--- src/rtl/control_fsm.sv ---
// control_fsm: multi-cycle FETCH/DECODE/EXEC/MEM/WB controller with retired-instruction counter.
// Define CTRL_MEM_WAIT_EN to add a Mem_Ready input that stretches MEM until memory is ready.
module control_fsm #(
   parameter int COUNT_W = 32
) (
   input  logic               Clk,
   input  logic               Reset,
   input  logic [31:0]        Instr,
   input  logic               ALU_Zero,
`ifdef CTRL_MEM_WAIT_EN
   input  logic               Mem_Ready,
`endif
   output logic               PC_sel,
   output logic               PC_LdEn,
   output logic               RF_WrEn,
   output logic               RF_WrData_sel,
   output logic               RF_B_sel,
   output logic               ALU_Bin_sel,
   output logic [3:0]         ALU_func,
   output logic               MEM_WrEn,
   output logic               ByteOp,
   output logic [2:0]         State,
   output logic [COUNT_W-1:0] Instr_Count
);
   localparam logic [2:0] FETCH = 3'd0, DECODE = 3'd1, EXEC = 3'd2, MEM = 3'd3, WB = 3'd4;
   logic [5:0] op;
   logic [2:0] next_state;
   logic is_r, is_addi, is_andi, is_ori, is_li, is_lui, is_b, is_beq, is_bne;
   logic is_lb, is_lw, is_sb, is_sw, is_br, is_ld, is_st, legal, mem_done;
   logic unused_bits;
   assign op          = Instr[31:26];
   assign unused_bits = ^Instr[25:4];
   assign is_r    = op == 6'b100000;
   assign is_addi = op == 6'b110000;
   assign is_andi = op == 6'b110010;
   assign is_ori  = op == 6'b110011;
   assign is_li   = op == 6'b111000;
   assign is_lui  = op == 6'b111001;
   assign is_b    = op == 6'b111111;
   assign is_beq  = op == 6'b000000;
   assign is_bne  = op == 6'b000001;
   assign is_lb   = op == 6'b000011;
   assign is_lw   = op == 6'b001111;
   assign is_sb   = op == 6'b000111;
   assign is_sw   = op == 6'b011111;
   assign is_br   = is_b | is_beq | is_bne;
   assign is_ld   = is_lb | is_lw;
   assign is_st   = is_sb | is_sw;
   assign legal   = is_r | is_addi | is_andi | is_ori | is_li | is_lui | is_br | is_ld | is_st;
`ifdef CTRL_MEM_WAIT_EN
   assign mem_done = Mem_Ready;
`else
   assign mem_done = 1'b1;
`endif
   always_ff @(posedge Clk) begin
      if (Reset) begin
         State       <= FETCH;
         Instr_Count <= '0;
      end else begin
         State       <= next_state;
         Instr_Count <= PC_LdEn ? Instr_Count + 1'b1 : Instr_Count;
      end
   end
   // Unused encodings 5-7 fall through to FETCH.
   always_comb begin
      next_state = State == FETCH  ? DECODE :
                   State == DECODE ? (legal ? EXEC : FETCH) :
                   State == EXEC   ? (is_br ? FETCH : (is_ld | is_st) ? MEM : WB) :
                   State == MEM    ? (!mem_done ? MEM : is_st ? FETCH : WB) :
                   FETCH;
   end
   // PC_LdEn marks the last cycle of each instruction; a stalled store waits for mem_done.
   always_comb begin
      PC_LdEn       = (State == DECODE && !legal) || (State == EXEC && is_br) ||
                      (State == MEM && is_st && mem_done) || State == WB;
      PC_sel        = State == EXEC && (is_b || (is_beq && ALU_Zero) || (is_bne && !ALU_Zero));
      RF_WrEn       = State == WB;
      RF_WrData_sel = State == WB && is_ld;
      MEM_WrEn      = State == MEM && is_st;
      RF_B_sel      = is_st | is_beq | is_bne;
      ALU_Bin_sel   = is_addi | is_andi | is_ori | is_li | is_lui | is_ld | is_st;
      ByteOp        = is_lb | is_sb;
      ALU_func      = is_r ? Instr[3:0] : is_andi ? 4'b0010 : is_ori ? 4'b0011 :
                      (is_beq | is_bne) ? 4'b0001 : 4'b0000;
   end
endmodule

--- config.mk ---
export PLATFORM = asap7
export DESIGN_NAME = control_fsm
export DESIGN_NICKNAME = d
export VERILOG_FILES = /design/src/rtl/control_fsm.sv
export SDC_FILE = /design/constraint.sdc
export NUM_CORES = 1
export LEC_CHECK = 0
export ABC_CLOCK_PERIOD_IN_PS = 400
export BUFFER_PORTS_ARGS = -buffer_cell BUFx4_ASAP7_75t_R
export CELL_PAD_IN_SITES_DETAIL_PLACEMENT = 1
export CELL_PAD_IN_SITES_GLOBAL_PLACEMENT = 2
export CORE_MARGIN = 2
export CORE_UTILIZATION = 31
export CORNER = BC
export DETAILED_ROUTE_END_ITERATION = 8
export GPL_ROUTABILITY_DRIVEN = 0
export PLACE_DENSITY_LB_ADDON = 0.1
export SLEW_MARGIN = 0
export SYNTH_ARGS = -nofsm -noshare
export SYNTH_HDL_FRONTEND = slang
export SYNTH_SLANG_ARGS = --single-unit
export TNS_END_PERCENT = 50
--- constraint.sdc ---
# times in ps, capacitances in fF
create_clock -name Clk -period 400 [get_ports Clk]
set_clock_uncertainty 20 [all_clocks]
set_input_delay 120 -clock Clk [delete_from_list [all_inputs] [get_ports Clk]]
set_output_delay 120 -clock Clk [all_outputs]
set_load 3 [all_outputs]
== Word-level counts from Yosys, hierarchy flattened ==
Cells that the tools add are included.

* Add/sub/neg operators: 1
* Eq/ne operators: 16
* Mux-type cells: 12
* Bitwise operators: 23
* Reductions and logical operators: 17

{| class="wikitable"
|+ Operator list
! kind !! number
|-
| $eq 6x6->1 const B || 7
|-
| $add 32x1->32 const B || 1
|-
| $or 1x1->1 || 23
|-
| $mux 3 || 6
|-
| $logic_and 1x1->1 || 7
|-
| $eq 3x2->1 const B || 2
|-
| $eq 6x1->1 const B || 1
|-
| $eq 6x2->1 const B || 1
|-
| $eq 6x3->1 const B || 1
|-
| $eq 6x4->1 const B || 1
|-
| $eq 6x5->1 const B || 1
|-
| $logic_not 6->1 || 1
|-
| $mux 2 || 3
|-
| $logic_or 1x1->1 || 5
|-
| $mux 4 || 1
|-
| $eq 3x1->1 const B || 1
|-
| $eq 3x3->1 const B || 1
|-
| $logic_not 3->1 || 1
|-
| $logic_not 1->1 || 2
|-
| $mux 1 || 2
|-
| $reduce_or 2->1 || 1
|}

* Register bits: 35
* Input bits: 35
* Output and inout port bits: 47
* Logic and storage cells: 72

== Longest topological paths before layout ==
Gate-level depths: netlist of the first run.

* Depth in word-level cells: 14
* Gate-level depth with buffers: 9

== Least setup slack after synthesis of the first run ==
OpenSTA, ideal clock, no wires.

* Path kind: input to output
* Start point: input Instr[29]
* End point: output PC_LdEn
* Data arrival time: 263.9 ps
* Setup slack: -3.9 ps
* Stages: 7
* Buffers on the path: 2
* Cell sequence: BUFx3 -> AND4x1 -> AO32x1 -> AOI221x1 -> OA31x2 -> INVx2 -> BUFx3

* Word-level cells in the longest chain between the ends: 14

{| class="wikitable"
|+ Ends and longest elaborated chain
! what !! line !! source
|-
| start, declared || 8 || <nowiki>input logic [31:0] Instr,</nowiki>
|-
| $eq 6x6->1 (on tied branches) || 33, 34 ||
|-
| $or 1x1->1 (8 in a row) || 49 || <nowiki>assign legal = is_r | is_addi | is_andi | is_ori | is_li | is_lui | is_br | is_ld | is_st;</nowiki>
|-
| $logic_not 1->1 || 74 || <nowiki>PC_LdEn = (State == DECODE && !legal) || (State == EXEC && is_br) ||</nowiki>
|-
| $logic_and 1x1->1 || 74 ||
|-
| $logic_or 1x1->1 || 74 ||
|-
| $logic_or 1x1->1 (*) || 74 ||
|-
| $logic_or 1x1->1 (*) || 75 || <nowiki>(State == MEM && is_st && mem_done) || State == WB;</nowiki>
|-
| end, declared || 14 || <nowiki>output logic PC_LdEn,</nowiki>
|}

Every way passes the cells marked *; elsewhere a longest branch is shown, timed or not.

== Final worst setup path of the first run ==
* Start point: input Instr[26]
* End point: output PC_LdEn

Same word-level chain as after synthesis.

==> results of run 1 <==
==> flip-flops by register name (all words and copies together) (netlist names) <==
| register | cells |
|---|---|
| Instr_Count | 32 |
| State | 3 |
==> logic make-up after synthesis <==
group	synth area share, %
AND/OR/NAND/NOR	33.47
flip-flops	31.83
AO/OA/AOI/OAI	22.65
buffers and inverters	10.05
XOR/XNOR	2.001
==> worst paths after layout <==
kind / from / end / slack (ps) / cells past startpoint
max: Instr[26] / PC_LdEn / 8 / 7
min: Instr_Count[6] / Instr_Count[6] / 24 / 1
max reg2reg: Instr_Count[2] / Instr_Count[30] / 113 / 6
min reg2reg: Instr_Count[6] / Instr_Count[6] / 24 / 1
==> final cells by class <==
class / count / area, µm²
inverter: 46 / 2.041
clock buffer: 6 / 0.5978
clock inverter: 2 / 0.1750
tap: 74 / 2.158
sequential: 35 / 10.21
timing repair buffer: 72 / 7.188
fill: 686 / 59.88
multi-input combinational: 174 / 18.63
==> layer usage <==
layer	share of wire [%]	GRT usage [%]	up-vias
M1	-	-	1085
M2	43	11.30	1412
M3	42	8.760	111
M4	11	3.151	33
M5	3.6	1.389	0
M6	0	0	0
M7	0	0	-
==> what timing repair did <==
| item | 4_1_cts | 5_1_grt |
|---|---|---|
| hold buffers | 0 | 0 |
| setup buffers | 0 | 1 |
| setup endpoints to repair | 0 | 1 |
| gates resized for setup | 0 | 2 |
==> placed cells by master, fill, tap and decap left out, types with 3 or more instances in the layout <==
cell type  synthesis  layout
BUFx3              7      13
BUFx4              0      57
AO32x1             6       6
OA21x2             7       7
OR3x1             13      13
OA211x2            9       9
AO21x1            10      10
OR4x2              4       4
OR4x1             14      14
AND2x2            11      11
NAND2x1            5       5
NOR2x1            13      13
AOI211x1           6       6
OR2x2             12      12
DFFHQNx1          35      35
OAI21x1           12      12
AND4x1             3       3
INVx1             45      45
BUFx2              8       5
AND5x1             3       3
AND3x1            19      19
OR5x1              9       9
==> worst max-delay path, cell delays in order <==
cell      delay, ps
BUFx4            19
AND4x1           25
AO32x1           24
AOI221x1         14
OA31x2           27
INVx3             7
BUFx4f           14
==> metrics by stage <==
step                       power, W  util [%]  area [µm²]  hold slack, ps
after floorplan           0.0001758         -       32.13           19.92
after global placement    0.0001879     39.76       40.11           22.04
after detailed placement  0.0001879     39.76       40.11           21.45
after CTS                 0.0002735     40.53       40.88           24.48
after global routing      0.0002806     40.64       41.00           25.56
final                     0.0002713     40.64       41.00           24.18
==> power by group through the flow <==
| stage | Combinational, W | Clock (W) | Sequential (W) |
|---|---|---|---|
| global placement | 0.0000477 | 0 | 0.000140 |
| global route | 0.0000501 | 0.0000955 | 0.000135 |
| floorplan | 0.0000359 | 0 | 0.000140 |
| detailed placement | 0.0000477 | 0 | 0.000140 |
| finish | 0.0000473 | 0.0000892 | 0.000135 |
| CTS | 0.0000478 | 0.0000909 | 0.000135 |
==> impl_metrics.yaml, run 1 <==
status:
  outcome: "complete, no violations"
synth:
  synthArstFlopShare_pct: 0
  synthesis.nets: 305
  synth_ff_type: "DFFHQNx1"
  yosysTopAreaCellShare_pct: 31.83
  avgSynthCellArea_um2: 0.1187
  synth_warnings: 1
  yosys.area.top_type: "DFFHQNx1"
  seq_area_frac_synth_pct: 31.83
  synthTopCellsByArea: "DFFHQNx1, INVx1, AND3x1"
  synth_seq_cells: 35
  synthTopCellsByCount: "INVx1, DFFHQNx1, AND3x1"
  synth_most_common_cell: "INVx1"
  synthCells: 270
  syn_area_um2: 32.06
  synth_cell_types: 35
pwr:
  sequentialPowerShare_pct: 49.7
  vdd_drop_max_mv: 1.902
  p_int_w: 0.0001915
  pwr-share-clk_pct: 32.9
  leakagePower_nw: 26.59
  power.density_nw_per_um2: 6618
  combPwrFrac_pct: 17.4
  switchingPower_w: 0.00007978
  netSwitchingFraction_pct: 29.40
timing:
  layout_min_cycle_time_ps: 391.7
  finalSetupViolations: 0
  fin_crit_sh_pct: 97.91
  relSlewSlack_pct: 62.28
  worstMarginPinSlew_ps: 120.7
  setup_ws_ps: 8.342
  tns_ps: 0
  grt_setup_unrepaired: "no"
  drv_slew: 0
  final_hold_viol_count: 0
  fmax_ghz: 2.553
place:
  dp_cells: 400
  port_buffers: 59
  dp_hpwl_um: 623.6
  pre_cts_ws_ps: 2.170
routing:
  drtIter0Drc: 100
  wl_m3_um: 342
  final_antenna_net_count: 0
  vias_per_cell: 6.457
  drt_pre_antenna_iters: 2
  wl_per_cell_um: 1.971
  wl_m4_um: 85
  drt-m2-wl_um: 348
  routed_wl_um: 806
  num_vias: 2641
  post-route-drc-count: 0
floorplanning:
  die-area_um2: 200.8
  start_util_pct: 31.78
  pin_count: 82
  die_h_um: 14.17
  coreArea_um2: 100.9
  die_w_um: 14.17
  core.rowCount: 37
cells_and_area:
  drive_gt1_share_pct: 40.60
  final_cells: 409
  diodes: 0
  syn_to_final_growth_pct: 27.88
  nets: 369
clock_network:
  path_clk_slew_ps: 30
  clkSinkCount: 35
  clockBufferDepth: 2
  h-tree-depth: 2
  cts_made_buffers: 5
  clockRootBuffer: "BUFx2"
  cts_tree: "done"
  clk_latency_ps: 41
critical_path:
  critPathRequiredTime_ps: 260
  critPathKind: "in -> out"
  crit_fanout: 7
  crit_arrival_ps: 252
  worst_setup_path_start_kind: "primary input"
  end_kind: "output pin"
global_route:
  overflow: 0
  grt_max_degree: 42
  grt_usage_pct: 4.997
  grt_pass1_vias: 2630
  grt_pass1_wl_um: 1316
min_path:
  min-delay-path-class: "reg -> reg"
flow_run:
  max_cap_violations: 0
Power figures use the tool's default switching activity.
==> run 2, diff against run 1 <==
ABC_CLOCK_PERIOD_IN_PS = 473   (was 400)
CORE_UTILIZATION = 34   (was 31)
clock period = 473 ps   (was 400 ps; I/O delays follow)
==> run 2 against run 1 <==
  * Flip-flop and latch count did not move
  * Hold slack got worse by 0.34 ps
  * Setup slack improved by 16 ps
  * Clock-buffer cell count rose by 2
  * Critical path depth did not move
  * Total power fell by 9.3%
  * Largest cell class unchanged
  * Highest routed layer unchanged
==> impl_metrics.yaml, run 2 (same netlist as run 1, synthesis figures left out) <==
status:
  outcome: "complete, no violations"
floorplanning:
  pin_count: 82
  die_w_um: 13.71
  die-area_um2: 188.0
  start_util_pct: 35.30
  core.rowCount: 35
  die_h_um: 13.71
  coreArea_um2: 90.83
timing:
  tns_ps: 0
  worstMarginPinSlew_ps: 120.5
  grt_setup_unrepaired: "no"
  fin_crit_sh_pct: 94.79
  fmax_ghz: 2.230
  relSlewSlack_pct: 62.33
  final_hold_viol_count: 0
  drv_slew: 0
  finalSetupViolations: 0
  layout_min_cycle_time_ps: 448.4
global_route:
  grt_max_degree: 42
  grt_usage_pct: 5.055
  grt_pass1_wl_um: 1278
  overflow: 0
  grt_pass1_vias: 2548
routing:
  wl_m3_um: 351
  num_vias: 2602
  drtIter0Drc: 106
  post-route-drc-count: 0
  drt_pre_antenna_iters: 2
  wl_per_cell_um: 2.008
  final_antenna_net_count: 0
  routed_wl_um: 791
  vias_per_cell: 6.604
  drt-m2-wl_um: 341
  routed.top_layer: "M5"
  wl_m4_um: 73
clock_network:
  path_clk_slew_ps: 26
  clkSinkCount: 35
  clk_latency_ps: 40
  cts_setup_buffers: 0
  cts_made_buffers: 5
  clockRootBuffer: "BUFx2"
  cts_resized: 0
  ctsHoldBuffers: 0
  cts_tree: "done"
  clockBufferDepth: 2
  h-tree-depth: 2
cells_and_area:
  syn_to_final_growth_pct: 25.19
  drive_gt1_share_pct: 38.58
  mostFrequentLayoutCells: "BUFx4, INVx1, DFFHQNx1"
  diodes: 0
  nets: 358
  largest_register_ffs: 32
  fillers: 631
  reg_top3: "Instr_Count x32, State x3"
  postLayoutCellArea_um2: 40.14
  top_register: "Instr_Count"
  mostFrequentLayoutCell: "BUFx4"
flow_run:
  max_cap_violations: 0
critical_path:
  r2r-start: "Instr_Count[2]"
  cp-startpoint: "Instr[27]"
  worst_setup_path_start_kind: "primary input"
  r2r_setup_slack_ps: 187
  crit_arrival_ps: 286
  ff2ff_path_depth: 6
  critPathRequiredTime_ps: 311
  cp-endpoint: "PC_LdEn"
  crit_fanout: 12
  r2r-end: "Instr_Count[30]"
  critPathKind: "in -> out"
  end_kind: "output pin"
place:
  placed_area_um2: 39.10
  port_buffers: 59
  dp_hpwl_um: 595.8
min_path:
  min-delay-path-class: "reg -> reg"
pwr:
  p_total_w: 0.0002461
  power.density_nw_per_um2: 6131
  vdd_drop_max_mv: 1.701
  leakagePower_nw: 26.01
-- run 2: cell types whose count changed in the layout (fill, tap and decap cells not counted), sizes merged --
| cell | before | now |
|---|---|---|
| INV | 48 | 46 |
| BUF | 78 | 69 |
-- run 2: power breakdown --
part | internal (W) | leakage, nW | switching, W
Clock | 0.0000525 | 0.848 | 0.0000421
Combinational | 0.0000158 | 19.4 | 0.0000217
Sequential | 0.000112 | 5.76 | 0.00000152
Total | 0.000181 | 26.0 | 0.0000653
-- run 2: worst max-delay path, cell delays in order --
cell      delay, ps
BUFx4            22
AND4x1           28
AO32x1           24
AOI221x1         16
OA31x2           25
INVx2             8
BUFx4            20
-- run 2: per-stage QoR --
stage / util (%) / std cells / hold WS (ps) / setup slack (ps)
3_3_place_gp: 43.05 / 386 / 22.17 / 24.11
5_1_grt: 44.19 / 394 / 25.54 / 17.74
4_1_cts: 44.19 / 394 / 23.64 / 23.93
3_5_place_dp: 43.05 / 386 / 21.44 / 25.04
2_1_floorplan: - / 270 / 19.92 / 25.27
6_report: 44.19 / 394 / 23.83 / 24.62
-- run 2: per-layer routing --
layer,GRT usage [%],vias to the layer above
M7,0,-
M6,0,0
M5,1.391,0
M4,2.842,34
M3,9.221,125
M2,11.28,1380
M1,-,1063
-- run 2: worst min-delay path by stage --
stage | start | cells after the start | slack, ps | end
2_1_floorplan | Instr_Count[23] | 1 | 20 | Instr_Count[23]
3_3_place_gp | Instr_Count[23] | 1 | 22 | Instr_Count[23]
3_5_place_dp | Instr_Count[23] | 1 | 21 | Instr_Count[23]
4_1_cts | Instr_Count[23] | 1 | 24 | Instr_Count[23]
5_1_grt | Instr_Count[23] | 1 | 26 | Instr_Count[23]
6_report | Instr_Count[23] | 1 | 24 | Instr_Count[23]
-- run 2: layout make-up --
| class | count | area (µm²) | share of cell area [%] |
|---|---|---|---|
| clock buffer | 8 | 1.035 | 2.579 |
| tap | 70 | 2.041 | 5.085 |
| multi-input combinational | 174 | 18.63 | 46.42 |
| inverter | 46 | 2.027 | 5.049 |
| timing repair buffer | 61 | 6.197 | 15.44 |
| sequential | 35 | 10.21 | 25.43 |
==> run 3, diff against run 2 <==
ABC_CLOCK_PERIOD_IN_PS = 418   (was 473)
CORE_ASPECT_RATIO = 0.6   (was default)
CORE_UTILIZATION = 31   (was 34)
clock period = 418 ps   (was 473 ps; I/O delays follow)
==> run 3 against run 2 <==
  * Total power up 9.6%
  * Design area up 1.2%
  * Clock power down 1%
  * Largest power group unchanged
  * Highest routed layer unchanged
  * Via count up 4.1%
  * Core utilization down 3.1 points
  * Setup slack worse by 16 ps
==> impl_metrics.yaml, run 3 (same netlist as run 1, synthesis figures left out) <==
critical_path:
  critPathKind: "in -> out"
  critPathRequiredTime_ps: 273
  crit_arrival_ps: 264
  max_stage_delay_ps: 29
  cpMaxStageDelayCell: "AO32x1"
  crit_fanout: 6
  end_kind: "output pin"
  worst_setup_path_start_kind: "primary input"
  path_cells: "BUFx4 > BUFx3 > INVx1 > AOI22x1 > AO32x1 > OA31x2 > INVx2 > BUFx4f"
timing:
  fin_crit_sh_pct: 98.01
  relSlewSlack_pct: 63.18
  tns_ps: 0
  layout_min_cycle_time_ps: 409.7
  worstMarginPinSlew_ps: 117.8
  setup_ws_ps: 8.316
  fmax_ghz: 2.441
  drv_slew: 0
  finalSetupViolations: 0
  final_hold_viol_count: 0
  grt_setup_unrepaired: "no"
min_path:
  min-delay-path-class: "reg -> reg"
cells_and_area:
  drive_gt1_share_pct: 40.60
  largest_register_ffs: 32
  reg_top3: "Instr_Count x32, State x3"
  multi_input_area_um2: 18.63
  syn_to_final_growth_pct: 26.70
  area.sequential_um2: 10.21
  mostFrequentLayoutCells: "BUFx4, INVx1, DFFHQNx1"
  nets: 369
  fillers: 645
  mostFrequentLayoutCell: "BUFx4"
  postLayoutCellArea_um2: 40.62
  diodes: 0
  top_register: "Instr_Count"
floorplanning:
  start_util_pct: 32.45
  die_w_um: 17.13
  coreArea_um2: 98.79
  die-area_um2: 203.4
  die_h_um: 11.88
  pin_count: 82
  core.rowCount: 28
clock_network:
  clk_latency_ps: 42
  cts_made_buffers: 5
  ctsHoldBuffers: 0
  path_clk_slew_ps: 16
  clockRootBuffer: "BUFx4"
  clockBufferDepth: 2
  clkSinkCount: 35
  cts_tree: "done"
  h-tree-depth: 2
routing:
  vias_per_cell: 6.928
  wl_m3_um: 336
  wl_m4_um: 75
  final_antenna_net_count: 0
  drt_pre_antenna_iters: 3
  post-route-drc-count: 0
  wl_per_cell_um: 2.161
  drtIter0Drc: 103
  routed_wl_um: 845
  drt-m2-wl_um: 396
  num_vias: 2709
pwr:
  p_int_w: 0.0001992
  power.density_nw_per_um2: 6639
  switchingPower_w: 0.00007047
  vdd_drop_max_mv: 1.469
  sequentialPowerShare_pct: 48.1
  combPwrFrac_pct: 17.2
  netSwitchingFraction_pct: 26.13
  pwr-share-clk_pct: 34.7
  leakagePower_nw: 26.75
place:
  placed_area_um2: 39.54
  port_buffers: 59
  pre_cts_ws_ps: 4.504
  dp_hpwl_um: 657.2
global_route:
  grt_pass1_vias: 2511
  grt_usage_pct: 5.044
  overflow: 0
  grt_pass1_wl_um: 1321
  grt_max_degree: 42
status:
  outcome: "complete, no violations"
flow_run:
  max_cap_violations: 0
[run 3: cell types whose count changed in the layout (fill, tap and decap cells not counted)]
cell    delta
BUFx3     +10
BUFx4      +4
BUFx2      -3
BUFx12     +1
BUFx24     -1
BUFx4f     -1
BUFx6f     +1
[run 3: layer usage]
metal / global-route usage, % / vias up / part of all wire [%]
M1: - / 1085 / -
M2: 12.16 / 1453 / 47
M3: 8.251 / 125 / 40
M4: 2.844 / 46 / 8.9
M5: 1.436 / 0 / 4.3
M6: 0 / 0 / 0
M7: 0 / - / 0
[run 3: repair_timing]
item / CTS / global route
resized for setup: 0 / 1
endpoints found under the setup margin: 0 / 1
setup buffers: 0 / 2
[run 3: path summary, 6_finish.rpt]
check | startpoint | to | slack [ps] | cells past startpoint
setup / recovery | Instr[26] | PC_LdEn | 8 | 8
hold / removal | Instr_Count[23] | Instr_Count[23] | 24 | 1
setup reg to reg | Instr_Count[2] | Instr_Count[30] | 137 | 6
hold reg to reg | Instr_Count[23] | Instr_Count[23] | 24 | 1
[run 3: worst max-delay path: cells and delay by family]
kind / cells / cell delay [ps]
buffers and inverters: 5 / 74
AO/OA/AOI/OAI: 3 / 62
[run 3: final cells by class]
type / count / share of cell area [%]
multi-input cells: 174 / 45.87
repair buffers: 72 / 17.80
inverters: 46 / 4.989
well taps: 56 / 4.020
clock buffers: 8 / 2.190
flip-flops and latches: 35 / 25.13
[run 3: per-stage QoR]
| step | total power (W) | utilization (%) | std cells | hold slack [ps] |
|---|---|---|---|---|
| final | 0.0002697 | 41.12 | 391 | 23.56 |
| after global routing | 0.0002783 | 41.12 | 391 | 24.80 |
| after CTS | 0.0002708 | 40.92 | 389 | 23.06 |
| after detailed placement | 0.0001800 | 40.02 | 381 | 22.44 |
| after global placement | 0.0001800 | 40.02 | 381 | 23.19 |
| after floorplan | 0.0001676 | - | 270 | 19.92 |
[run 3: power by group through the flow]
stage           Clock, W  Combinational, W  Sequential [W]
6_report       0.0000936         0.0000464        0.000130
5_1_grt         0.000100         0.0000486        0.000129
4_1_cts        0.0000952         0.0000460        0.000130
3_5_place_dp           0         0.0000459        0.000134
3_3_place_gp           0         0.0000459        0.000134
2_1_floorplan          0         0.0000337        0.000134
